This run uses the ASAP7 PDK with modified .lib files. The gates' delay, capacitance and power values were changed, so the results differ from those of the original ASAP7. The other PDK files (.lef, .gds, wire RC) are unchanged.

File: src/rtl/band_meter_pkg.sv
// Shared types and helpers for the band meter: band geometry, scan states,
// and the saturating subtract used by level and peak decay.
package band_meter_pkg;
    localparam int NUM_BANDS = 7;
    localparam int BAND_W    = 8;
    localparam int IDX_W     = 3;

    typedef enum logic [1:0] {IDLE, SCAN, DONE} state_e;
    typedef logic [NUM_BANDS-1:0][BAND_W-1:0] bands_t;

    // 9-bit intermediate; a borrow means the result would go negative.
    function automatic logic [BAND_W-1:0] sat_sub(input logic [BAND_W-1:0] a,
                                                  input logic [BAND_W-1:0] b);
        logic [BAND_W:0] diff;
        diff = {1'b0, a} - {1'b0, b};
        return diff[BAND_W] ? '0 : diff[BAND_W-1:0];
    endfunction
endpackage

File: src/rtl/band_tracker.sv
// Combinational next-state for one band: instant-attack level with decay,
// and a peak marker with hold time, decay and a floor at the level.
module band_tracker
    import band_meter_pkg::*;
#(
    parameter int DECAY_STEP   = 1,
    parameter int HOLD_SAMPLES = 24000,
    parameter int H_W          = 15
) (
    input  logic [BAND_W-1:0] x_i,
    input  logic [BAND_W-1:0] l_i,
    input  logic [BAND_W-1:0] p_i,
    input  logic [H_W-1:0]    h_i,
    input  logic              tick_i,
    output logic [BAND_W-1:0] l_o,
    output logic [BAND_W-1:0] p_o,
    output logic [H_W-1:0]    h_o
);
    localparam logic [BAND_W-1:0] STEP = BAND_W'(DECAY_STEP);
    localparam logic [H_W-1:0]    HOLD = H_W'(HOLD_SAMPLES);

    logic [BAND_W-1:0] p_t;

    always_comb begin
        l_o = l_i;
        p_t = p_i;
        h_o = h_i;

        if (x_i > l_i)   l_o = x_i;
        else if (tick_i) l_o = sat_sub(l_i, STEP);

        if (x_i >= p_i) begin
            p_t = x_i;
            h_o = HOLD;
        end else if (h_i != '0) begin
            h_o = h_i - 1'b1;
        end else if (tick_i) begin
            p_t = sat_sub(p_i, STEP);
        end

        p_o = (p_t > l_o) ? p_t : l_o;
    end
endmodule

File: src/rtl/band_meter.sv
// Seven-band level/peak meter: one shared band_tracker is walked across the
// bands by a scan FSM, one band per clock, with a one-deep pending snapshot.
module band_meter
    import band_meter_pkg::*;
#(
    parameter int DECAY_DIV    = 256,
    parameter int DECAY_STEP   = 1,
    parameter int HOLD_SAMPLES = 24000
) (
    input  logic                        clock,
    input  logic                        reset,
    input  logic                        ready_i,
    input  logic [BAND_W-1:0]           freq1_i,
    input  logic [BAND_W-1:0]           freq2_i,
    input  logic [BAND_W-1:0]           freq3_i,
    input  logic [BAND_W-1:0]           freq4_i,
    input  logic [BAND_W-1:0]           freq5_i,
    input  logic [BAND_W-1:0]           freq6_i,
    input  logic [BAND_W-1:0]           freq7_i,
    output logic [NUM_BANDS*BAND_W-1:0] levels_o,
    output logic [NUM_BANDS*BAND_W-1:0] peaks_o,
    output logic                        update_done_o,
    output logic                        overrun_o
);
    localparam int CNT_W = (DECAY_DIV > 1) ? $clog2(DECAY_DIV) : 1;
    localparam int H_W   = (HOLD_SAMPLES > 0) ? $clog2(HOLD_SAMPLES + 1) : 1;
    localparam logic [CNT_W-1:0] CNT_LAST = CNT_W'(DECAY_DIV - 1);
    localparam logic [IDX_W-1:0] IDX_LAST = IDX_W'(NUM_BANDS - 1);

    bands_t freq_in;
    assign freq_in = {freq7_i, freq6_i, freq5_i, freq4_i, freq3_i, freq2_i, freq1_i};

    state_e                       state_q, state_d;
    logic [IDX_W-1:0]             idx_q, idx_d;
    logic [CNT_W-1:0]             cnt_q, cnt_d;
    bands_t                       snap_q, snap_d, pend_snap_q, pend_snap_d;
    bands_t                       lvl_q, lvl_d, pk_q, pk_d;
    logic [NUM_BANDS-1:0][H_W-1:0] hold_q, hold_d;
    logic                         pend_q, pend_d, tick_q, tick_d;
    logic                         ovr_q, ovr_d, done_q, done_d;

    logic                         start;
    bands_t                       start_snap;
    logic [BAND_W-1:0]            l_nx, p_nx;
    logic [H_W-1:0]               h_nx;

    band_tracker #(
        .DECAY_STEP  (DECAY_STEP),
        .HOLD_SAMPLES(HOLD_SAMPLES),
        .H_W         (H_W)
    ) u_trk (
        .x_i   (snap_q[idx_q]),
        .l_i   (lvl_q[idx_q]),
        .p_i   (pk_q[idx_q]),
        .h_i   (hold_q[idx_q]),
        .tick_i(tick_q),
        .l_o   (l_nx),
        .p_o   (p_nx),
        .h_o   (h_nx)
    );

    always_comb begin
        state_d     = state_q;
        idx_d       = idx_q;
        cnt_d       = cnt_q;
        snap_d      = snap_q;
        pend_snap_d = pend_snap_q;
        lvl_d       = lvl_q;
        pk_d        = pk_q;
        hold_d      = hold_q;
        pend_d      = pend_q;
        tick_d      = tick_q;
        ovr_d       = ovr_q;
        done_d      = 1'b0;
        start       = 1'b0;
        start_snap  = freq_in;

        case (state_q)
            IDLE: begin
                if (ready_i) start = 1'b1;
            end
            SCAN: begin
                lvl_d[idx_q]  = l_nx;
                pk_d[idx_q]   = p_nx;
                hold_d[idx_q] = h_nx;
                if (ready_i) begin
                    if (!pend_q) begin
                        pend_snap_d = freq_in;
                        pend_d      = 1'b1;
                    end else begin
                        ovr_d = 1'b1;
                    end
                end
                if (idx_q == IDX_LAST) begin
                    state_d = DONE;
                    done_d  = 1'b1;
                end else begin
                    idx_d = idx_q + 1'b1;
                end
            end
            DONE: begin
                // A strobe landing here with nothing pending starts straight
                // away, so 8-cycle spacing never loses a sample.
                if (pend_q) begin
                    start      = 1'b1;
                    start_snap = pend_snap_q;
                    pend_d     = 1'b0;
                    if (ready_i) ovr_d = 1'b1;
                end else if (ready_i) begin
                    start = 1'b1;
                end else begin
                    state_d = IDLE;
                end
            end
            default: state_d = IDLE;
        endcase

        if (start) begin
            snap_d  = start_snap;
            tick_d  = (cnt_q == CNT_LAST);
            cnt_d   = (cnt_q == CNT_LAST) ? '0 : cnt_q + 1'b1;
            idx_d   = '0;
            state_d = SCAN;
        end
    end

    always_ff @(posedge clock) begin
        if (reset) begin
            state_q     <= IDLE;
            idx_q       <= '0;
            cnt_q       <= '0;
            snap_q      <= '0;
            pend_snap_q <= '0;
            lvl_q       <= '0;
            pk_q        <= '0;
            hold_q      <= '0;
            pend_q      <= 1'b0;
            tick_q      <= 1'b0;
            ovr_q       <= 1'b0;
            done_q      <= 1'b0;
        end else begin
            state_q     <= state_d;
            idx_q       <= idx_d;
            cnt_q       <= cnt_d;
            snap_q      <= snap_d;
            pend_snap_q <= pend_snap_d;
            lvl_q       <= lvl_d;
            pk_q        <= pk_d;
            hold_q      <= hold_d;
            pend_q      <= pend_d;
            tick_q      <= tick_d;
            ovr_q       <= ovr_d;
            done_q      <= done_d;
        end
    end

    assign levels_o      = lvl_q;
    assign peaks_o       = pk_q;
    assign update_done_o = done_q;
    assign overrun_o     = ovr_q;
endmodule

File: config.mk
export PLATFORM = asap7
export DESIGN_NAME = band_meter
export DESIGN_NICKNAME = d
export VERILOG_FILES = /design/src/rtl/band_meter_pkg.sv /design/src/rtl/band_tracker.sv /design/src/rtl/band_meter.sv
export SDC_FILE = /design/constraint.sdc
export NUM_CORES = 1
export LEC_CHECK = 0
export BUFFER_PORTS_ARGS = -buffer_cell BUFx2_ASAP7_75t_R
export CAP_MARGIN = 20
export CORE_UTILIZATION = 55
export CORNER = TC
export CTS_BUF_LIST = BUFx8_ASAP7_75t_R
export DETAILED_ROUTE_END_ITERATION = 6
export GPL_ROUTABILITY_DRIVEN = 0
export PLACE_DENSITY = 0.84
export SLEW_MARGIN = 25
export SYNTH_ARGS = -nofsm -noshare
export SYNTH_HDL_FRONTEND = slang
export SYNTH_HIERARCHICAL = 1
export SYNTH_MINIMUM_KEEP_SIZE = 0
export SYNTH_SLANG_ARGS = --single-unit
export TC_NLDM_LIB_FILES = /design/modified/asap7sc7p5t_AO_RVT_TT_nldm_211120.lib /design/modified/asap7sc7p5t_INVBUF_RVT_TT_nldm_220122.lib /design/modified/asap7sc7p5t_OA_RVT_TT_nldm_211120.lib /design/modified/asap7sc7p5t_SIMPLE_RVT_TT_nldm_211120.lib /design/modified/asap7sc7p5t_SEQ_RVT_TT_nldm_220123.lib
File: constraint.sdc
# times in ps, capacitances in fF
create_clock -name clock -period 810 [get_ports clock]
set_clock_uncertainty 20 [all_clocks]
set_input_delay 81 -clock clock [delete_from_list [all_inputs] [get_ports clock]]
set_output_delay 81 -clock clock [all_outputs]
set_load 5 [all_outputs]
File: asap7_excerpts/config.mk
# From asap7/config.mk (excerpt)
# A value set with ?= is a default, which the design's own settings replace.
export DONT_USE_CELLS          = *x1p*_ASAP7* *xp*_ASAP7*
export DONT_USE_CELLS          += SDF* ICG*
export IO_PLACER_H             ?= M4
export IO_PLACER_V             ?= M5
export PLACE_DENSITY ?= 0.60
export MIN_ROUTING_LAYER       ?= M2
export MIN_CLK_ROUTING_LAYER   ?= M4
export MAX_ROUTING_LAYER       ?= M7
File: asap7_excerpts/tech.lef
# From asap7/lef/asap7_tech_1x_201209.lef (excerpt)
LAYER M1
  TYPE ROUTING ;
  DIRECTION VERTICAL ;
  PITCH 0.036 ;
  WIDTH 0.018 ;
END M1
LAYER M2
  TYPE ROUTING ;
  DIRECTION HORIZONTAL ;
  WIDTH 0.018 ;
  PITCH 0.045 0.036 ;
END M2
LAYER M3
  TYPE ROUTING ;
  DIRECTION VERTICAL ;
  PITCH 0.036 ;
  WIDTH 0.018 ;
END M3
LAYER M4
  TYPE ROUTING ;
  DIRECTION HORIZONTAL ;
  PITCH 0.048 ;
  WIDTH 0.024 ;
END M4
LAYER M5
  TYPE ROUTING ;
  DIRECTION VERTICAL ;
  PITCH 0.048 ;
  WIDTH 0.024 ;
END M5
LAYER M6
  TYPE ROUTING ;
  DIRECTION HORIZONTAL ;
  PITCH 0.064 ;
  WIDTH 0.032 ;
END M6
LAYER M7
  TYPE ROUTING ;
  DIRECTION VERTICAL ;
  PITCH 0.064 ;
  WIDTH 0.032 ;
  TYPE ROUTING ;
  DIRECTION VERTICAL ;
END M7
# From asap7/lef/asap7sc7p5t_28_R_1x_220121a.lef (excerpt)
SITE asap7sc7p5t
  CLASS CORE ;
  SIZE 0.054 BY 0.270 ;
END asap7sc7p5t
File: asap7_excerpts/setRC.tcl
# From asap7/setRC.tcl (excerpt)
# kohm/um and fF/um, for estimates until the routed wires are extracted.
set_layer_rc -layer M2 -resistance 4.62311E-02 -capacitance 1.84542E-01
set_layer_rc -layer M3 -resistance 3.63251E-02 -capacitance 1.53955E-01
set_layer_rc -layer M4 -resistance 2.03083E-02 -capacitance 1.89434E-01
set_layer_rc -layer M5 -resistance 1.93005E-02 -capacitance 1.71593E-01
set_layer_rc -layer M6 -resistance 1.18619E-02 -capacitance 1.76146E-01
set_layer_rc -layer M7 -resistance 1.25311E-02 -capacitance 1.47030E-01
set_wire_rc -signal -resistance 3.23151E-02 -capacitance 1.73323E-01
set_wire_rc -clock -resistance 5.13971E-02 -capacitance 1.44549E-01
File: asap7_excerpts/modified/cells.lib
/* Modified .lib (not the original ASAP7 values) */
/* An excerpt, not the whole library; the values are the modified ones that the flow read. It holds,
   for a selection of cell families, the type with the most instances after synthesis of run 1. Some
   cells of the worst setup path after layout of run 1 are included. Some of that path's arcs have
   their delay table, with only the index points near the path's slews and loads. Of an arc's
   conditions, only those that set its delay on the path are kept. The other tables are samples, cut
   to their first index points. Units and nominal conditions, the same in each file, are given once.
   Everything else is left out. */
/* /design/modified/asap7sc7p5t_AO_RVT_TT_nldm_211120.lib (modified) */
library (asap7sc7p5t_AO_RVT_TT_nldm_211120) {
  delay_model : table_lookup;
  capacitive_load_unit (1,ff);
  leakage_power_unit : "1pW";
  time_unit : "1ps";
  voltage_unit : "1V";
  nom_voltage : 0.7;
  lu_table_template (delay_template_7x7_x1) {
    variable_1 : input_net_transition;
    variable_2 : total_output_net_capacitance;
  }
  cell (AO21x1_ASAP7_75t_R) {
    area : 0.08748;
    leakage_power () {
      value : 64.3065;
    }
    pin (Y) {
      direction : output;
      function : "(A1 * A2) + (B)";
      timing () {
        related_pin : "A2";
        timing_sense : positive_unate;
        timing_type : combinational;
        cell_rise (delay_template_7x7_x1) {
          index_1 ("5, 10, 20");
          index_2 ("5.76, 11.52");
          values ( \
            "40.9957, 65.7992", \
            "42.6661, 67.4764", \
            "45.8235, 70.6576" \
          );
        }
      }
    }
    pin (A1) {
      direction : input;
      capacitance : 0.650549;
    }
    pin (A2) {
      direction : input;
      capacitance : 0.666923;
    }
    pin (B) {
      direction : input;
      capacitance : 0.667762;
    }
  }
}
/* /design/modified/asap7sc7p5t_INVBUF_RVT_TT_nldm_220122.lib (modified) */
library (asap7sc7p5t_INVBUF_RVT_TT_nldm_211120) {
  lu_table_template (delay_template_7x7_x1) {
    variable_1 : input_net_transition;
    variable_2 : total_output_net_capacitance;
  }
  cell (BUFx2_ASAP7_75t_R) {
    area : 0.0729;
    leakage_power () {
      value : 114.598;
    }
    pin (Y) {
      direction : output;
      function : "A";
    }
    pin (A) {
      direction : input;
      capacitance : 0.59305;
    }
  }
  cell (BUFx6f_ASAP7_75t_R) {
    area : 0.1458;
    pin (Y) {
      direction : output;
      function : "A";
      timing () {
        related_pin : "A";
        timing_sense : positive_unate;
        timing_type : combinational;
        cell_fall (delay_template_7x7_x1) {
          index_1 ("20, 40");
          index_2 ("46.08, 92.16, 184.32");
          values ( \
            "40.6793, 62.6644, 106.612", \
            "46.1537, 68.2492, 112.205" \
          );
        }
      }
    }
    pin (A) {
      direction : input;
      capacitance : 1.33519;
    }
  }
  cell (INVx1_ASAP7_75t_R) {
    area : 0.04374;
    leakage_power () {
      value : 35.2996;
    }
    pin (Y) {
      direction : output;
      function : "!A";
      timing () {
        related_pin : "A";
        timing_sense : negative_unate;
        timing_type : combinational;
        cell_rise (delay_template_7x7_x1) {
          index_1 ("20, 40");
          index_2 ("1.44, 2.88");
          values ( \
            "13.4364, 18.6248", \
            "18.2148, 24.8478" \
          );
        }
      }
    }
    pin (A) {
      direction : input;
      capacitance : 0.669522;
    }
  }
}
/* /design/modified/asap7sc7p5t_OA_RVT_TT_nldm_211120.lib (modified) */
library (asap7sc7p5t_OA_RVT_TT_nldm_211120) {
  lu_table_template (delay_template_7x7_x1) {
    variable_1 : input_net_transition;
    variable_2 : total_output_net_capacitance;
  }
  power_lut_template (power_template_7x7_x1) {
    variable_1 : input_transition_time;
    variable_2 : total_output_net_capacitance;
  }
  cell (OA211x2_ASAP7_75t_R) {
    area : 0.11664;
    leakage_power () {
      value : 153.693;
    }
    pin (Y) {
      direction : output;
      function : "(A1 * B * C) + (A2 * B * C)";
      timing () {
        related_pin : "B";
        timing_sense : positive_unate;
        timing_type : combinational;
        when : "(A1 * !A2 * C)";
        cell_rise (delay_template_7x7_x1) {
          index_1 ("20, 40");
          index_2 ("1.44, 2.88");
          values ( \
            "28.7183, 32.6099", \
            "33.1587, 36.9786" \
          );
        }
      }
      internal_power () {
        related_pin : "C";
        when : "(!A1 * A2 * B)";
        rise_power (power_template_7x7_x1) {
          index_1 ("5, 10, 20");
          index_2 ("1.44, 2.88, 5.76");
          values ( \
            "0.310167, 0.320355, 0.333372", \
            "0.306918, 0.317336, 0.331247", \
            "0.304604, 0.314223, 0.327298" \
          );
        }
      }
    }
    pin (A1) {
      direction : input;
      capacitance : 0.507616;
    }
    pin (A2) {
      direction : input;
      capacitance : 0.537584;
    }
    pin (B) {
      direction : input;
      capacitance : 0.409564;
    }
    pin (C) {
      direction : input;
      capacitance : 0.420632;
    }
  }
}
/* /design/modified/asap7sc7p5t_SIMPLE_RVT_TT_nldm_211120.lib (modified) */
library (asap7sc7p5t_SIMPLE_RVT_TT_nldm_211120) {
  lu_table_template (delay_template_7x7_x1) {
    variable_1 : input_net_transition;
    variable_2 : total_output_net_capacitance;
  }
  power_lut_template (power_template_7x7_x1) {
    variable_1 : input_transition_time;
    variable_2 : total_output_net_capacitance;
  }
  cell (AND2x2_ASAP7_75t_R) {
    area : 0.08748;
    leakage_power () {
      value : 95.863;
    }
    pin (Y) {
      direction : output;
      function : "(A * B)";
      timing () {
        related_pin : "B";
        timing_sense : positive_unate;
        timing_type : combinational;
        cell_fall (delay_template_7x7_x1) {
          index_1 ("20, 40, 80");
          index_2 ("1.44, 2.88");
          values ( \
            "31.4405, 35.4284", \
            "39.7741, 43.9004", \
            "51.5118, 55.9077" \
          );
        }
      }
    }
    pin (A) {
      direction : input;
      capacitance : 0.463993;
    }
    pin (B) {
      direction : input;
      capacitance : 0.505269;
    }
  }
  cell (MAJx2_ASAP7_75t_R) {
    area : 0.13122;
    leakage_power () {
      value : 114.052;
    }
    pin (Y) {
      direction : output;
      function : "(A * B) + (A * C) + (B * C)";
      timing () {
        related_pin : "A";
        timing_sense : positive_unate;
        timing_type : combinational;
        cell_rise (delay_template_7x7_x1) {
          index_1 ("5, 10, 20");
          index_2 ("1.44, 2.88, 5.76");
          values ( \
            "15.2645, 17.9732, 22.5723", \
            "16.3036, 19.0069, 23.6057", \
            "18.5821, 21.2748, 25.8731" \
          );
        }
      }
    }
    pin (A) {
      direction : input;
      capacitance : 0.573713;
    }
    pin (B) {
      direction : input;
      capacitance : 1.0826;
    }
    pin (C) {
      direction : input;
      capacitance : 0.92065;
    }
  }
  cell (NAND2x1_ASAP7_75t_R) {
    area : 0.08748;
    leakage_power () {
      value : 87.5861;
    }
    pin (Y) {
      direction : output;
      function : "(!A) + (!B)";
      timing () {
        related_pin : "A";
        timing_sense : negative_unate;
        timing_type : combinational;
        cell_rise (delay_template_7x7_x1) {
          index_1 ("80, 160, 320");
          index_2 ("0.72, 1.44");
          values ( \
            "26.2721, 31.3627", \
            "36.3899, 43.3375", \
            "51.6925, 60.8567" \
          );
        }
      }
      internal_power () {
        related_pin : "B";
        rise_power (power_template_7x7_x1) {
          index_1 ("5, 10");
          index_2 ("0.72, 1.44, 2.88");
          values ( \
            "0.205529, 0.213704, 0.220326", \
            "0.197443, 0.203849, 0.211258" \
          );
        }
      }
    }
    pin (A) {
      direction : input;
      capacitance : 1.25753;
    }
    pin (B) {
      direction : input;
      capacitance : 1.25772;
    }
  }
  cell (NOR2x1_ASAP7_75t_R) {
    area : 0.08748;
    leakage_power () {
      value : 45.9552;
    }
    pin (Y) {
      direction : output;
      function : "(!A * !B)";
      timing () {
        related_pin : "A";
        timing_sense : negative_unate;
        timing_type : combinational;
        cell_rise (delay_template_7x7_x1) {
          index_1 ("5, 10");
          index_2 ("0.72, 1.44");
          values ( \
            "7.69181, 10.017", \
            "8.93795, 11.2815" \
          );
        }
      }
    }
    pin (A) {
      direction : input;
      capacitance : 0.991346;
    }
    pin (B) {
      direction : input;
      capacitance : 1.00701;
    }
  }
  cell (OR3x1_ASAP7_75t_R) {
    area : 0.08748;
    pin (Y) {
      direction : output;
      function : "(A) + (B) + (C)";
      timing () {
        related_pin : "C";
        timing_sense : positive_unate;
        timing_type : combinational;
        cell_rise (delay_template_7x7_x1) {
          index_1 ("40, 80, 160");
          index_2 ("0.72, 1.44");
          values ( \
            "25.0637, 28.3942", \
            "31.4608, 34.8348", \
            "39.7248, 43.2664" \
          );
        }
      }
    }
    pin (A) {
      direction : input;
      capacitance : 0.703896;
    }
    pin (B) {
      direction : input;
      capacitance : 0.658144;
    }
    pin (C) {
      direction : input;
      capacitance : 0.658484;
    }
  }
  cell (OR4x1_ASAP7_75t_R) {
    area : 0.10206;
    leakage_power () {
      value : 41.7486;
    }
    pin (Y) {
      direction : output;
      function : "(A) + (B) + (C) + (D)";
    }
    pin (A) {
      direction : input;
      capacitance : 0.709448;
    }
    pin (B) {
      direction : input;
      capacitance : 0.656707;
    }
    pin (C) {
      direction : input;
      capacitance : 0.651855;
    }
    pin (D) {
      direction : input;
      capacitance : 0.675006;
    }
  }
  cell (XNOR2x2_ASAP7_75t_R) {
    area : 0.16038;
    leakage_power () {
      value : 182.133;
    }
    pin (Y) {
      direction : output;
      function : "(A * B) + (!A * !B)";
      timing () {
        related_pin : "B";
        timing_sense : negative_unate;
        timing_type : combinational;
        when : "!A";
        cell_rise (delay_template_7x7_x1) {
          index_1 ("40, 80");
          index_2 ("1.44, 2.88, 5.76");
          values ( \
            "28.6284, 31.1381, 35.7033", \
            "33.8246, 36.3399, 40.876" \
          );
        }
      }
    }
    pin (A) {
      direction : input;
      capacitance : 1.06019;
    }
    pin (B) {
      direction : input;
      capacitance : 1.02498;
    }
  }
}
/* /design/modified/asap7sc7p5t_SEQ_RVT_TT_nldm_220123.lib (modified) */
library (asap7sc7p5t_SEQ_RVT_TT_nldm_220123) {
  lu_table_template (delay_template_7x7) {
    variable_1 : input_net_transition;
    variable_2 : total_output_net_capacitance;
  }
  power_lut_template (passive_power_template_7x1) {
    variable_1 : input_transition_time;
  }
  cell (DFFHQNx1_ASAP7_75t_R) {
    area : 0.2916;
    leakage_power () {
      value : 114.868;
    }
    pin (QN) {
      direction : output;
      function : "IQN";
    }
    pin (CLK) {
      direction : input;
      capacitance : 0.427262;
      internal_power () {
        when : "(!D * !QN)";
        fall_power (passive_power_template_7x1) {
          index_1 ("5, 10");
          values ( \
            "0.855017, 0.849903" \
          );
        }
      }
    }
    pin (D) {
      direction : input;
      capacitance : 0.50294;
    }
    ff (IQN,IQNN) {
      clocked_on : "CLK";
      next_state : "!D";
    }
  }
  cell (DFFHQNx3_ASAP7_75t_R) {
    area : 0.32076;
    pin (QN) {
      direction : output;
      function : "IQN";
      timing () {
        related_pin : "CLK";
        timing_sense : non_unate;
        timing_type : rising_edge;
        cell_fall (delay_template_7x7) {
          index_1 ("10, 20, 40");
          index_2 ("2.88, 5.76, 11.52");
          values ( \
            "67.2561, 74.5853, 85.639", \
            "70.3516, 77.6801, 88.7345", \
            "75.6449, 82.9726, 94.0221" \
          );
        }
      }
    }
    pin (CLK) {
      direction : input;
      capacitance : 0.427736;
    }
    pin (D) {
      direction : input;
      capacitance : 0.502812;
    }
    ff (IQN,IQNN) {
      clocked_on : "CLK";
      next_state : "!D";
    }
  }
}
# results with the modified .lib
## Yosys cells after proc, flatten, opt, wreduce, memory -nomap -nowiden

Index checks and enable logic that the tools add are counted.

- Output and inout bits: 114
- Bits in registers: 346
- Input bits: 59

- Bitwise logic cells: 3
- Reduce and logical (&&, ||, !) cells: 12
- Equality and inequality tests: 15
- Muxes and demuxes: 43
- $add $sub $neg: 5
- Magnitude comparators: 5

Operators with widths:

| kind | number |
|---|---|
| bitwise mux 56 bit | 2 |
| two-way mux 56 bit | 2 |
| bitwise mux 105 bit | 1 |
| two-way mux 8 bit | 13 |
| binary-select mux 8 bit (select 3 bit) | 3 |
| two-way mux 15 bit | 4 |
| binary-select mux 15 bit (select 3 bit) | 1 |
| demux 15 bit (select 3 bit) | 1 |
| demux 8 bit (select 3 bit) | 1 |
| subtractor 8 x 1 -> 9 bit, second input constant | 2 |
| greater-than comparator 8 bit | 2 |
| != test 2 bit, second input constant | 8 |
| nonzero test 15 bit | 1 |
| subtractor 15 x 1 -> 15 bit, second input constant | 1 |
| != test 3 bit, second input constant | 3 |
| adder 8 x 1 -> 8 bit, second input constant | 1 |
| equality test 8 bit, second input constant | 1 |
| >= comparator 8 bit | 1 |
| two-way mux 1 bit | 8 |
| AND reduction 4 bit | 2 |
| two-way mux 2 bit | 3 |
| case mux 1 bit (2 select lines) | 3 |
| case mux 2 bit (3 select lines) | 1 |
| AND reduction 2 bit | 3 |
| 12 further kinds | 15 |

## Logic depth before layout (Yosys ltp)

Gate-level depths: netlist of run 1.

- Depth after elaboration: 10
- Mapped depth: 21
- Mapped depth without buffers: 17

## Cells and area by module

The synthesis of run 1 kept the hierarchy.

By module, submodules not included:

| module | times used | cells an instance | area each (µm²) |
|---|---|---|---|
| band_meter | 1 | 1,907 | 245.134 |
| band_tracker | 1 | 262 | 29.073 |

## Worst setup path after synthesis of run 1

OpenSTA, ideal clock, no wires.

- Kind: register to register
- Start: register idx_q[1]
- End: register pk_q, in the netlist peaks_o[12]
- Slack: 82.6 ps
- Path buffers: 3
- Clock period less this slack: 727.4 ps
- Stages on the path, launching flop included: 20
- Library setup time: 18.1 ps
- Data required time: 771.9 ps
- Arrival time: 689.3 ps
- Cell sequence: DFFHQNx1 BUFx3 BUFx3 BUFx2 NAND2x1 OA211x2 OA21x2 AO21x1 OR4x2 OR4x2 OR5x1 XOR2x2 OA211x2 AO21x1 NAND2x1 AND5x2 AND5x2 OR3x1 OA21x2 OA211x2

- Word-level cells in the longest chain between the ends: 10
- Elaborated cells between the ends (all ways): 28
- Classes of those cells: add/sub (2); order compare (5); mux (19); reduce/logical (2)

Ends and longest elaborated chain:

| item | RTL line | source |
|---|---|---|
| start, declared | band_meter.sv:34 | `logic [IDX_W-1:0] idx_q, idx_d;` |
| start signal, assigned | band_meter.sv:143 | `idx_q <= idx_d;` |
| binary-select mux 8 bit (select 3 bit) | band_meter.sv:54 | `.p_i (pk_q[idx_q]),` |
| two-way mux 8 bit (not written as such) | band_meter.sv:54 |  |
| subtractor 8 x 1 -> 9 bit | band_meter_pkg.sv:15 | `diff = {1'b0, a} - {1'b0, b};` |
| two-way mux 8 bit | band_meter_pkg.sv:16 | `return diff[BAND_W] ? '0 : diff[BAND_W-1:0];` |
| two-way mux 8 bit | band_tracker.sv:37 | `end else if (tick_i) begin` |
| two-way mux 8 bit | band_tracker.sv:35 | `end else if (h_i != '0) begin` |
| two-way mux 8 bit | band_tracker.sv:32 | `if (x_i >= p_i) begin` |
| greater-than comparator 8 bit | band_tracker.sv:41 | `p_o = (p_t > l_o) ? p_t : l_o;` |
| two-way mux 8 bit * | band_tracker.sv:41 |  |
| named net p_nx[4] | band_meter.sv:44 | `logic [BAND_W-1:0] l_nx, p_nx;` |
| bitwise mux 56 bit * | band_meter.sv:84 | `pk_d[idx_q] = p_nx;` |
| end signal, assigned | band_meter.sv:148 | `pk_q <= pk_d;` |
| end, declared | band_meter.sv:37 | `bands_t lvl_q, lvl_d, pk_q, pk_d;` |

The timed path passes the listed nets; every way through them passes the cells marked *. The select of a mux whose other input is x is not followed.
A chain may end at the register's enable or synchronous reset.

## Worst setup path in the final report of run 1

- Start: register idx_q[1]
- End: register pk_q, in the netlist peaks_o[43]

The elaborated chain is that of the path after synthesis.

## Use of the excerpt's cells after synthesis of run 1

Instances and area:

| cell | number | area of all instances (µm²) |
|---|---|---|
| NAND2x1 | 482 | 42.165 |
| OA211x2 | 390 | 45.490 |
| DFFHQNx1 | 346 | 100.894 |
| INVx1 | 220 | 9.623 |
| BUFx2 | 151 | 11.008 |
| AO21x1 | 70 | 6.124 |
| OR4x1 | 63 | 6.430 |
| OR3x1 | 39 | 3.412 |
| XNOR2x2 | 24 | 3.849 |
| AND2x2 | 20 | 1.750 |
| NOR2x1 | 17 | 1.487 |
| BUFx6f | 5 | 0.729 |
| MAJx2 | 5 | 0.656 |
| other types (32) | 337 | 40.591 |
| total | 2,169 | 274.206 |

## Worst setup path after layout of run 1, arc by arc

Loads are pin plus wire capacitance. Wire resistance can move a delay away from a plain table lookup.

- Kind: register to register
- Launch clock arrival: 75.1 ps

Arcs:

| cell | arc | transitions | wire delay to the input (ps) | input slew (ps) | load capacitance (fF) | arc delay (ps) | output arrival (ps) |
|---|---|---|---|---|---|---|---|
| DFFHQNx3 | CLK->QN | rise->fall | 0.0 | 14.0 | 5.64 | 75.4 | 150.4 |
| BUFx3 | A->Y | fall->fall | 0.3 | 37.0 | 11.47 | 33.1 | 183.8 |
| BUFx6f | A->Y | fall->fall | 2.9 | 30.3 | 51.03 | 35.4 | 222.1 |
| NAND2x1 | A->Y | fall->rise | 21.9 | 89.7 | 0.51 | 26.0 | 270.0 |
| OA211x2 | B->Y | rise->rise | 0.0 | 25.3 | 0.77 | 28.1 | 298.1 |
| AO21x1 | B->Y | rise->rise | 0.1 | 12.8 | 0.74 | 17.9 | 316.0 |
| AO21x1 | A2->Y | rise->rise | 0.1 | 12.3 | 6.20 | 44.3 | 360.4 |
| INVx1 | A->Y | rise->fall | 2.1 | 66.8 | 3.78 | 30.1 | 392.6 |
| AND2x2 | B->Y | fall->fall | 0.2 | 36.5 | 0.80 | 36.5 | 429.3 |
| OR4x2 | B->Y | fall->fall | 0.1 | 10.9 | 6.14 | 60.2 | 489.6 |
| INVx1 | A->Y | fall->rise | 0.9 | 37.4 | 2.56 | 22.5 | 513.1 |
| AO21x1 | A1->Y | rise->rise | 0.2 | 27.5 | 1.70 | 27.9 | 541.1 |
| BUFx3 | A->Y | rise->rise | 0.1 | 22.0 | 15.86 | 32.6 | 573.9 |
| AOI21x1 | A2->Y | rise->fall | 5.7 | 50.9 | 4.51 | 31.3 | 610.9 |
| XNOR2x2 | B->Y | fall->rise | 0.2 | 45.9 | 1.05 | 28.7 | 639.8 |
| AND5x2 | E->Y | rise->rise | 0.1 | 8.9 | 1.05 | 51.4 | 691.3 |
| AND5x2 | A->Y | rise->rise | 0.1 | 19.5 | 5.74 | 56.9 | 748.3 |
| OR3x1 | C->Y | rise->rise | 0.3 | 45.8 | 0.72 | 26.0 | 774.5 |
| OA21x2 | B->Y | rise->rise | 0.1 | 11.2 | 4.79 | 28.8 | 803.4 |
| OA211x2 | A1->Y | rise->rise | 0.6 | 27.6 | 0.68 | 28.7 | 832.7 |

- Arrival time: 832.8 ps
- Data required time: 849.0 ps
- Slack: 16.2 ps

# results with the modified .lib
==> metrics.md, run 1 <==
| Metric | Value |
|---|---|
| First-pass GRT wire length | `9500 um` |
| Post-Syn Instances | `2,169` |
| Cell Area, Synth | `274 um2` |
| Hold Buf Count CTS | `0` |
| TritonCTS clock tree | `built` |
| CTS buffer count | `37` |
| Final setup violating endpoints | `0` |
| Post-Syn Nets | `2,228` |
| Startpoint types | `flip-flop` |
| Worst Hold Class | `in2reg` |
| Peak supply drop | `2150 uV` |
| Vias per Instance | `8.50` |
| Worst-Margin Slew | `208 ps` |
| Initial detailed-routing violation count | `537` |
| CTS Buffer Depth | `3` |
| Yosys top cell area share | `36.8%` |
| Die W | `24.3 um` |
| Syn_area_per_cell | `0.126 um2` |
| Overflow after GRT | `0` |
| Yosys reg bits | `346` |
| Most frequent cells in the layout | `482 x NAND2x1, 390 x OA211x2, 342 x DFFHQNx1` |
| Sequential element share of the synthesized area | `36.8%` |
| DRC | `0` |
| Worst-Skew Late Latency | `75 ps` |
| Fin area | `291 um2` |
| Sink Count | `346` |
| Max-slew violation count | `0` |
| Seq. cell area | `101 um2` |
| DRT Pass-1 Iters | `4` |
| Antenna Cells | `0` |
| PD cells | `5960 mW/mm2` |
| Vias in the first global route | `18,583` |
| Io pins | `173` |
| Hold Path Depth | `2` |
| Slew margin rel. | `35.0%` |
| Async SR Flop Fraction | `0%` |
| WP data required | `849 ps` |
| Dpl cell area | `281 um2` |
| Final HPWL DP | `3940 um` |
| Period minus WS final | `794 ps` |
| Overall Power | `1730 uW` |
| Max FO, Critical Path | `49` |
| Fmax | `1260 MHz` |
| Final net count | `2,287` |
| Most common cell after layout, fill and taps aside | `NAND2x1` |
| Critical Path AT | `833 ps` |
| CTS clk-pin slew, worst paths | `15 ps` |
| H-tree depth | `2` |
| Leading post-synthesis cells by cell area | `DFFHQNx1 37%, OA211x2 17%, NAND2x1 15%, BUFx2 4.0%, OA21x2 3.9%` |
| DRT antenna net count | `0` |
| Initial Utilization | `55.5%` |
| Die H | `24.3 um` |
| Fillers | `2,379` |
| Via count | `20,562` |
| Routed WL | `6130 um` |
| R2R depth | `19` |
| Port Buffer Count | `172` |
| Static Leak | `0.216 uW` |
| Root Buffer | `BUFx8` |
| Max-Cap Viols | `0` |
| All-Layer GR Usage | `12.1%` |
| Ys flop type | `DFFHQNx1` |
| Detailed-route wire length per cell | `2.53 um` |
| Unrepaired setup endpoints after global routing | `no` |
| Setup TNS Final | `0 ps` |
| Synth area leader | `DFFHQNx1` |
| Count of final hold-check violations | `0` |
| Status | `complete, no violations` |
| Resize count post-CTS | `0` |
| Share of cells above drive strength 1 | `38.4%` |
| Crit path kind | `reg2reg` |
| Crit share post-route | `98.0%` |
| Ys Warns | `33` |
| Die area | `592 um2` |
| CP Capture Type | `flip-flop` |
| Yosys cell types | `45` |
| Layout area overhead | `6.20%` |
| Multi-input gate area | `148 um2` |
| CORE AREA | `494 um2` |
| Largest net degree at the start of global routing | `127` |
| Row Count | `82` |
| Post-CTS Setup Inserts | `0` |
-- sequential cells by signal (all words and copies together) (netlist names), 2 cells and up --
register	cells
snap_q	56
peaks_o	56
levels_o	56
idx_q	3
state_q	2
pend_snap_q	56
hold_q	105
cnt_q	8
-- metal layers --
metal  up-vias  global-route usage, %  wire length (um)
M4         160                   2.76               694
M2       11219                   28.1              2200
M1        7686                      -                 -
M5           0                   2.12               141
M7           -                      0                 0
M3        1497                   25.7              3100
M6           0                      0                 0
-- power breakdown --
group          switching (uW)  internal (uW)
clock network             173            268
registers                20.7            801
logic                     236            235
total                     430           1300
-- cell type report --
type	count	area share, %
Sequential cell	346	34.7
Tap cell	164	1.64
Inverter	222	3.36
Multi-Input combinational cell	1401	50.8
Clock buffer	46	2.76
Timing Repair Buffer	220	6.45
Clock inverter	19	0.355
-- stage by stage --
stage               worst slack, ps  hold WS (ps)  util, %  cells
CTS                            37.1          14.7     58.7   2413
floorplan                      82.6          27.1        -   2169
global placement               47.0          28.4     56.8   2346
finish                         16.2          17.0     59.0   2418
global route                   2.91          13.1     59.0   2418
detailed placement             39.0          28.8     56.9   2348
-- cells by family after synthesis --
group | count (synthesis) | synth area share, %
flip-flops | 346 | 36.8
buffers and inverters | 422 | 9.31
XOR/XNOR | 37 | 2.16
AO/OA/AOI/OAI | 696 | 29.5
adder cells (fa/ha/maj) | 6 | 0.292
AND/OR/NAND/NOR | 662 | 21.9
-- worst paths after layout --
| check | from | to | slack, ps |
|---|---|---|---|
| max | idx_q[1] | peaks_o[43] | 16 |
| min | freq4_i[6] | pend_snap_q[30] | 17 |
| max reg2reg | idx_q[1] | peaks_o[43] | 16 |
| min reg2reg | snap_q[31] | snap_q[31] | 29 |
-- cell usage after synthesis, drive strengths merged, types with 8 or more instances --
cell	count
AND2	20
AND3	8
AO21	70
AO32	24
AOI211	10
BUF	200
DFFHQN	346
INV	222
NAND2	483
NOR2	18
OA21	105
OA211	390
OAI21	15
OAI22	54
OR3	39
OR4	69
OR5	9
XNOR2	24
XOR2	13
-- worst max-delay path, stage by stage, from the launching register on --
cell and delay [ps]:
DFFHQNx3 75, BUFx3 33, BUFx6f 35, NAND2x1 26, OA211x2 28, AO21x1 18, AO21x1 44, INVx1 30
AND2x2 36, OR4x2 60, INVx1 23, AO21x1 28, BUFx3 33, AOI21x1 31, XNOR2x2 29, AND5x2 51
AND5x2 57, OR3x1 26, OA21x2 29, OA211x2 29
(Power assumes the default switching activity.)
==> run 2, diff against run 1 <==
--- a/config.mk
+++ b/config.mk
@@ -12,7 +12,7 @@
 export CTS_BUF_LIST = BUFx8_ASAP7_75t_R
 export DETAILED_ROUTE_END_ITERATION = 6
 export GPL_ROUTABILITY_DRIVEN = 0
-export PLACE_DENSITY = 0.84
+export PLACE_DENSITY = 0.76
 export SLEW_MARGIN = 25
 export SYNTH_ARGS = -nofsm -noshare
 export SYNTH_HDL_FRONTEND = slang
# results with the modified .lib
==> run 2 against run 1 <==
  * The run now ends with negative setup slack unresolved
  * Sequential power barely moved
  * Setup slack got worse by 18 ps
  * Count of clock-buffer cells in the layout rose by 4
  * Via count fell by 1.2%
  * Highest routed layer unchanged
==> metrics.md, run 2 (synthesis gave the netlist of run 1 again) <==
| Metric | Value |
|---|---|
| FF-to-FF Start | `idx_q[1]` |
| DRT antenna net count | `0 (unchanged)` |
| Biggest register | `hold_q` |
| DRC | `0 (unchanged)` |
| Most common cell after layout, fill and taps aside | `NAND2x1` |
| Static Leak | `0.220 uW (+1.6%)` |
| Largest net degree at the start of global routing | `151 (+19%)` |
| Max-Cap Viols | `0 (unchanged)` |
| Max FO, Critical Path | `63 (+29%)` |
| Fillers | `2,486 (+4.5%)` |
| Die H | `24.3 um (unchanged)` |
| PD cells | `6000 mW/mm2 (+0.82%)` |
| Row Count | `82 (unchanged)` |
| DR WL M4 | `650 um (-6.3%)` |
| Io pins | `173 (unchanged)` |
| Fmax | `1230 MHz (-2.2%)` |
| CP Capture Type | `flip-flop` |
| M2 wire length | `2350 um (+6.9%)` |
| Hold path startpoint | `freq1_i[7]` |
| Layout area overhead | `6.86%` |
| Overall Power | `1760 uW (+1.4%)` |
| CP Buf/Inv Count | `3 (-2)` |
| Peak supply drop | `2010 uV (-6.1%)` |
| Initial Utilization | `55.5% (unchanged)` |
| Die area | `592 um2 (unchanged)` |
| Util after Layout | `59.3% (+0.37 points)` |
| Port Buffer Count | `172 (unchanged)` |
| Slew margin rel. | `28.7% (-6.3 points)` |
| Max-slew violation count | `0 (unchanged)` |
| Unrepaired setup endpoints after global routing | `no` |
| Violated checks | `negative setup slack` |
| Slowest stage cell, crit path | `DFFHQNx3` |
| Vias per Instance | `8.39 (-1.3%)` |
| Worst Hold Class | `in2reg` |
| Via count | `20,321 (-1.2%)` |
| Root Buffer | `BUFx8` |
| DRT Pass-1 Iters | `4 (unchanged)` |
| Overflow after GRT | `0 (unchanged)` |
| Crit path kind | `reg2reg` |
| CORE AREA | `494 um2 (unchanged)` |
| Number of flip-flops under the largest register name | `105 (unchanged)` |
| Crit share post-route | `100% (+2.2 points)` |
| CTS buffer count | `38 (+2.7%)` |
| M3 wire len | `2920 um (-5.8%)` |
| TritonCTS clock tree | `built` |
| Status | `finished with violations` |
| Detailed-route wire length per cell | `2.50 um (-1.4%)` |
| Vias in the first global route | `17,819 (-4.1%)` |
| Sink Count | `346 (unchanged)` |
| Worst-Skew Late Latency | `76 ps (about the same)` |
| Setup TNS Final | `-8.41 ps (-8.41 ps)` |
| Final setup violating endpoints | `10 (+10)` |
| Critical Path AT | `853 ps (+21 ps)` |
| Worst setup margin | `-1.57 ps (-17.8 ps)` |
| Most frequent cells in the layout | `482 x NAND2x1, 390 x OA211x2, 342 x DFFHQNx1` |
| Final HPWL DP | `3820 um (-3.1%)` |
| CP top delay family | `simple AND/OR/NAND/NOR gates` |
| H-tree depth | `2 (unchanged)` |
| Antenna Cells | `0 (unchanged)` |
| CTS Buffer Depth | `3 (unchanged)` |
| Worst-Margin Slew | `228 ps (+20.2 ps)` |
| Crit path largest cell delay | `71 ps (-4 ps)` |
| Flop-to-flop setup slack | `-2 ps (-18 ps)` |
| Count of final hold-check violations | `0 (unchanged)` |
| CP Cell Sequence | `BUFx24 > BUFx24 > OA211x2 > AO21x1 > AO21x2 > OR3x1 > OR5x1 > AND2x2 > AO21x1 > OR3x1 > NAND2x1 > INVx2 > NAND2x1 > AND5x2 > AND5x2 > OR3x1 > OA21x2 > OA211x2` |
| DP Cell Count | `2,347 (-0.043%)` |
| Die W | `24.3 um (unchanged)` |
| All-Layer GR Usage | `11.9% (-0.27 points)` |
| Most frequent cell on the critical path | `OR3x1` |
| Critical path origin | `idx_q[1]` |
| Share of cells above drive strength 1 | `38.9% (+0.48 points)` |
| Period minus WS final | `812 ps (+17.8 ps)` |
| Initial detailed-routing violation count | `676 (+26%)` |
| Startpoint types | `flip-flop` |
| Final net count | `2,292 (+0.22%)` |
| Finished Layout Cells | `2,421 (+0.12%)` |
| Post-Place Setup Slack | `32.7 ps (-6.34 ps)` |
| WP data required | `852 ps (+3 ps)` |
| First-pass GRT wire length | `9230 um (-2.8%)` |
| Routed WL | `6050 um (-1.2%)` |
| CTS clk-pin slew, worst paths | `14 ps (about the same)` |
run 2: worst paths after layout:
kind | cells after the start | endpoint
setup / recovery | 18 | peaks_o[19]
hold / removal | 2 | pend_snap_q[7]
setup reg to reg | 18 | peaks_o[19]
hold reg to reg | 1 | snap_q[18]
run 2: routing by layer:
metal	track usage [%]	share of wire (%)
M3	23.6	48
M4	2.99	11
M7	0	0
M6	0	0
M5	2.08	2.3
M2	29.1	39
run 2: report_power, final:
group          internal [uW]  total [uW]  switching [uW]
clock                    288         461             173
sequential               801         822            20.0
combinational            240         477             237
run 2: cell type report:
type | instances | area, um2 | share of cell area, %
Multi-Input combinational cell | 1401 | 148 | 50.5
Sequential cell | 346 | 101 | 34.5
Timing Repair Buffer | 224 | 20.1 | 6.85
Inverter | 222 | 9.83 | 3.35
Clock buffer | 50 | 8.75 | 2.99
Tap cell | 164 | 4.78 | 1.63
Clock inverter | 14 | 0.802 | 0.274
run 2: what timing repair did:
item	CTS	global route
hold buffers	0	0
setup endpoints to repair	0	49
resized for setup	0	4
setup buffers	0	3
run 2: metrics by stage:
stage / hold WS, ps / area [um2]
after global placement: 28.3 / 281
after CTS: 13.6 / 290
after floorplan: 27.1 / 274
after global routing: 11.5 / 293
final: 16.8 / 293
after detailed placement: 28.7 / 281
==> run 3, diff against run 2 <==
--- a/config.mk
+++ b/config.mk
@@ -7,6 +7,7 @@
 export LEC_CHECK = 0
 export BUFFER_PORTS_ARGS = -buffer_cell BUFx2_ASAP7_75t_R
 export CAP_MARGIN = 20
+export CORE_MARGIN = 2
 export CORE_UTILIZATION = 55
 export CORNER = TC
 export CTS_BUF_LIST = BUFx8_ASAP7_75t_R
# results with the modified .lib
==> run 3 against run 2 <==
  * The flow now finishes without violations
  * Via count up 0.53%
  * Die area increased by 17%
  * Non-clock buffer count fell by 5
  * Fmax rose by 4.6%
  * Worst hold slack gained 1.3 ps
  * Wire length is 2.7% higher
  * Critical path type unchanged
  * Critical endpoint is now peaks_o[3]
  * Largest power group unchanged
  * Highest routed layer is now M6
==> metrics.md, run 3 (synthesis gave the netlist of run 1 again) <==
| Metric | Value |
|---|---|
| TritonCTS clock tree | `built` |
| Unrepaired setup endpoints after global routing | `no` |
| Status | `complete, no violations` |
| Internal Pwr Total | `1300 uW (-2.1%)` |
| Worst R2R End | `peaks_o[3]` |
| Routed WL | `6220 um (+2.7%)` |
| Sw Pwr | `429 uW (-0.35%)` |
| Sw frac | `24.8% (+0.33 points)` |
| Root Buffer | `BUFx8` |
| Via count | `20,429 (+0.53%)` |
| Period minus WS final | `776 ps (-35.8 ps)` |
| Share of cells above drive strength 1 | `38.2% (-0.61 points)` |
| All-Layer GR Usage | `10.4% (-1.5 points)` |
| Combinational share of power | `27.4% (+0.3 points)` |
| Detailed-route wire length per cell | `2.57 um (+2.9%)` |
| Number of flip-flops under the largest register name | `105 (unchanged)` |
| Vias per Instance | `8.45 (+0.66%)` |
| Slew margin rel. | `24.5% (-4.2 points)` |
| Biggest register | `hold_q` |
| Vias in the first global route | `18,109 (+1.6%)` |
| Overall Power | `1730 uW (-1.7%)` |
| Initial Utilization | `55.7% (+0.13 points)` |
| Die W | `26.3 um (+8.2%)` |
| Most frequent cells in the layout | `482 x NAND2x1, 390 x OA211x2, 342 x DFFHQNx1` |
| Sequential share of power | `47.5% (+0.8 points)` |
| CTS buffer count | `38 (unchanged)` |
| DRT antenna net count | `0 (unchanged)` |
| Fmax | `1290 MHz (+4.6%)` |
| Setup TNS Final | `0 ps (+8.41 ps)` |
| DRT Pass-1 Iters | `4 (unchanged)` |
| Worst Setup EP | `peaks_o[3]` |
| Fillers | `2,491 (+0.20%)` |
| Port Buffer Count | `172 (unchanged)` |
| Worst Hold Class | `in2reg` |
| Clock share of power | `25.1% (-1.1 points)` |
| Hold WS | `18.1 ps (+1.30 ps)` |
| Layout area overhead | `5.98%` |
| Max-slew violation count | `0 (unchanged)` |
| Worst-Margin Slew | `242 ps (+13.5 ps)` |
| WP data required | `849 ps (-3 ps)` |
| Overflow after GRT | `0 (unchanged)` |
| Seq. cell area | `101 um2 (unchanged)` |
| Crit share post-route | `95.8% (-4.4 points)` |
| R2R depth | `18 (unchanged)` |
| CTS clk-pin slew, worst paths | `14 ps (about the same)` |
| Row Count | `82 (unchanged)` |
| Initial detailed-routing violation count | `548 (-19%)` |
| Multi-input gate area | `148 um2 (about the same)` |
| First-pass GRT wire length | `9640 um (+4.4%)` |
| Hold Buf Count CTS | `0 (unchanged)` |
| Max FO, Critical Path | `134 (+110%)` |
| CP Capture Type | `flip-flop` |
| Crit path kind | `reg2reg` |
| Fin area | `291 um2 (-0.82%)` |
| PD cells | `5950 mW/mm2 (-0.87%)` |
| Post-CTS Setup Inserts | `0 (unchanged)` |
| H-tree depth | `2 (unchanged)` |
| Final HPWL DP | `4040 um (+5.7%)` |
| CORE AREA | `493 um2 (-0.24%)` |
| Die area | `693 um2 (+17%)` |
| Final net count | `2,287 (-0.22%)` |
| Critical path origin | `idx_q[1]` |
| Final setup violating endpoints | `0 (-10)` |
| Hold Path Depth | `2 (unchanged)` |
| Peak supply drop | `1940 uV (-3.7%)` |
| Dpl cell area | `281 um2 (about the same)` |
| FF-to-FF Start | `idx_q[1]` |
| Most common cell after layout, fill and taps aside | `NAND2x1` |
| Max-Cap Viols | `0 (unchanged)` |
| Resize count post-CTS | `0 (unchanged)` |
| Startpoint types | `flip-flop` |
| Critical Path AT | `815 ps (-38 ps)` |
| Antenna Cells | `0 (unchanged)` |
| Worst-Skew Late Latency | `74 ps (-2 ps)` |
| CTS Buffer Depth | `3 (unchanged)` |
| Count of final hold-check violations | `0 (unchanged)` |
| DRC | `0 (unchanged)` |
| Flop-to-flop setup slack | `34 ps (+36 ps)` |
| Sink Count | `346 (unchanged)` |
| Die H | `26.3 um (+8.2%)` |
| Largest net degree at the start of global routing | `137 (-9.3%)` |
| Static Leak | `0.216 uW (-1.9%)` |
| Io pins | `173 (unchanged)` |
## run 3: cell types whose count changed in the layout (fill, tap and decap cells not counted), moves of 3 or more
cell and change:
BUFx8 -5, BUFx16f -4, BUFx12f +3, INVx1 +10, BUFx24 -3
## run 3: critical path: stages (launching register included)
cell and delay, ps:
DFFHQNx3 77, BUFx24 39, NAND2x1 34, OA211x2 30
AO21x1 19, AO21x1 43, INVx1 30, AND2x2 37
OR4x2 60, INVx1 22, AO21x1 28, BUFx3 26
AOI21x1 26, XNOR2x2 29, AND5x2 52, AND5x2 58
OR3x1 26, OA21x2 29, OA211x2 28
## run 3: layer usage
metal / global-route usage, % / part of all wire [%] / wire [um]
M7: 0 / 0 / 0
M6: 0 / 0.048 / 3
M5: 1.96 / 2.6 / 162
M4: 2.82 / 11 / 680
M3: 20.5 / 47 / 2950
M2: 25.3 / 39 / 2420
## run 3: worst min-delay path by stage
stage | start | endpoint
6_report | freq3_i[6] | pend_snap_q[22]
5_1_grt | freq2_i[7] | pend_snap_q[15]
4_1_cts | freq3_i[2] | pend_snap_q[18]
3_5_place_dp | snap_q[20] | snap_q[20]
3_3_place_gp | snap_q[20] | snap_q[20]
2_1_floorplan | tick_q | tick_q
## run 3: final cells by class
type / count / share of cell area [%]
multi-input combinational: 1401 / 50.9
sequential: 346 / 34.7
timing repair buffer: 219 / 6.31
inverter: 222 / 3.37
clock buffer: 45 / 2.71
tap: 164 / 1.65
clock inverter: 21 / 0.361
## run 3: power by group through the flow
stage / logic, uW / registers (uW) / clock network, uW
final: 474 / 822 / 434
after global routing: 489 / 822 / 453
after CTS: 468 / 824 / 436
after detailed placement: 467 / 845 / 0
after global placement: 463 / 845 / 0
after floorplan: 417 / 841 / 0
## run 3: metrics by stage
| step | util (%) | setup WS, ps | std cells |
|---|---|---|---|
| 2_1_floorplan | - | 82.6 | 2169 |
| 6_report | 59.0 | 34.2 | 2418 |
| 4_1_cts | 58.8 | 53.6 | 2414 |
| 3_3_place_gp | 57.0 | 57.3 | 2348 |
| 3_5_place_dp | 57.0 | 52.1 | 2348 |
| 5_1_grt | 59.0 | 11.3 | 2418 |
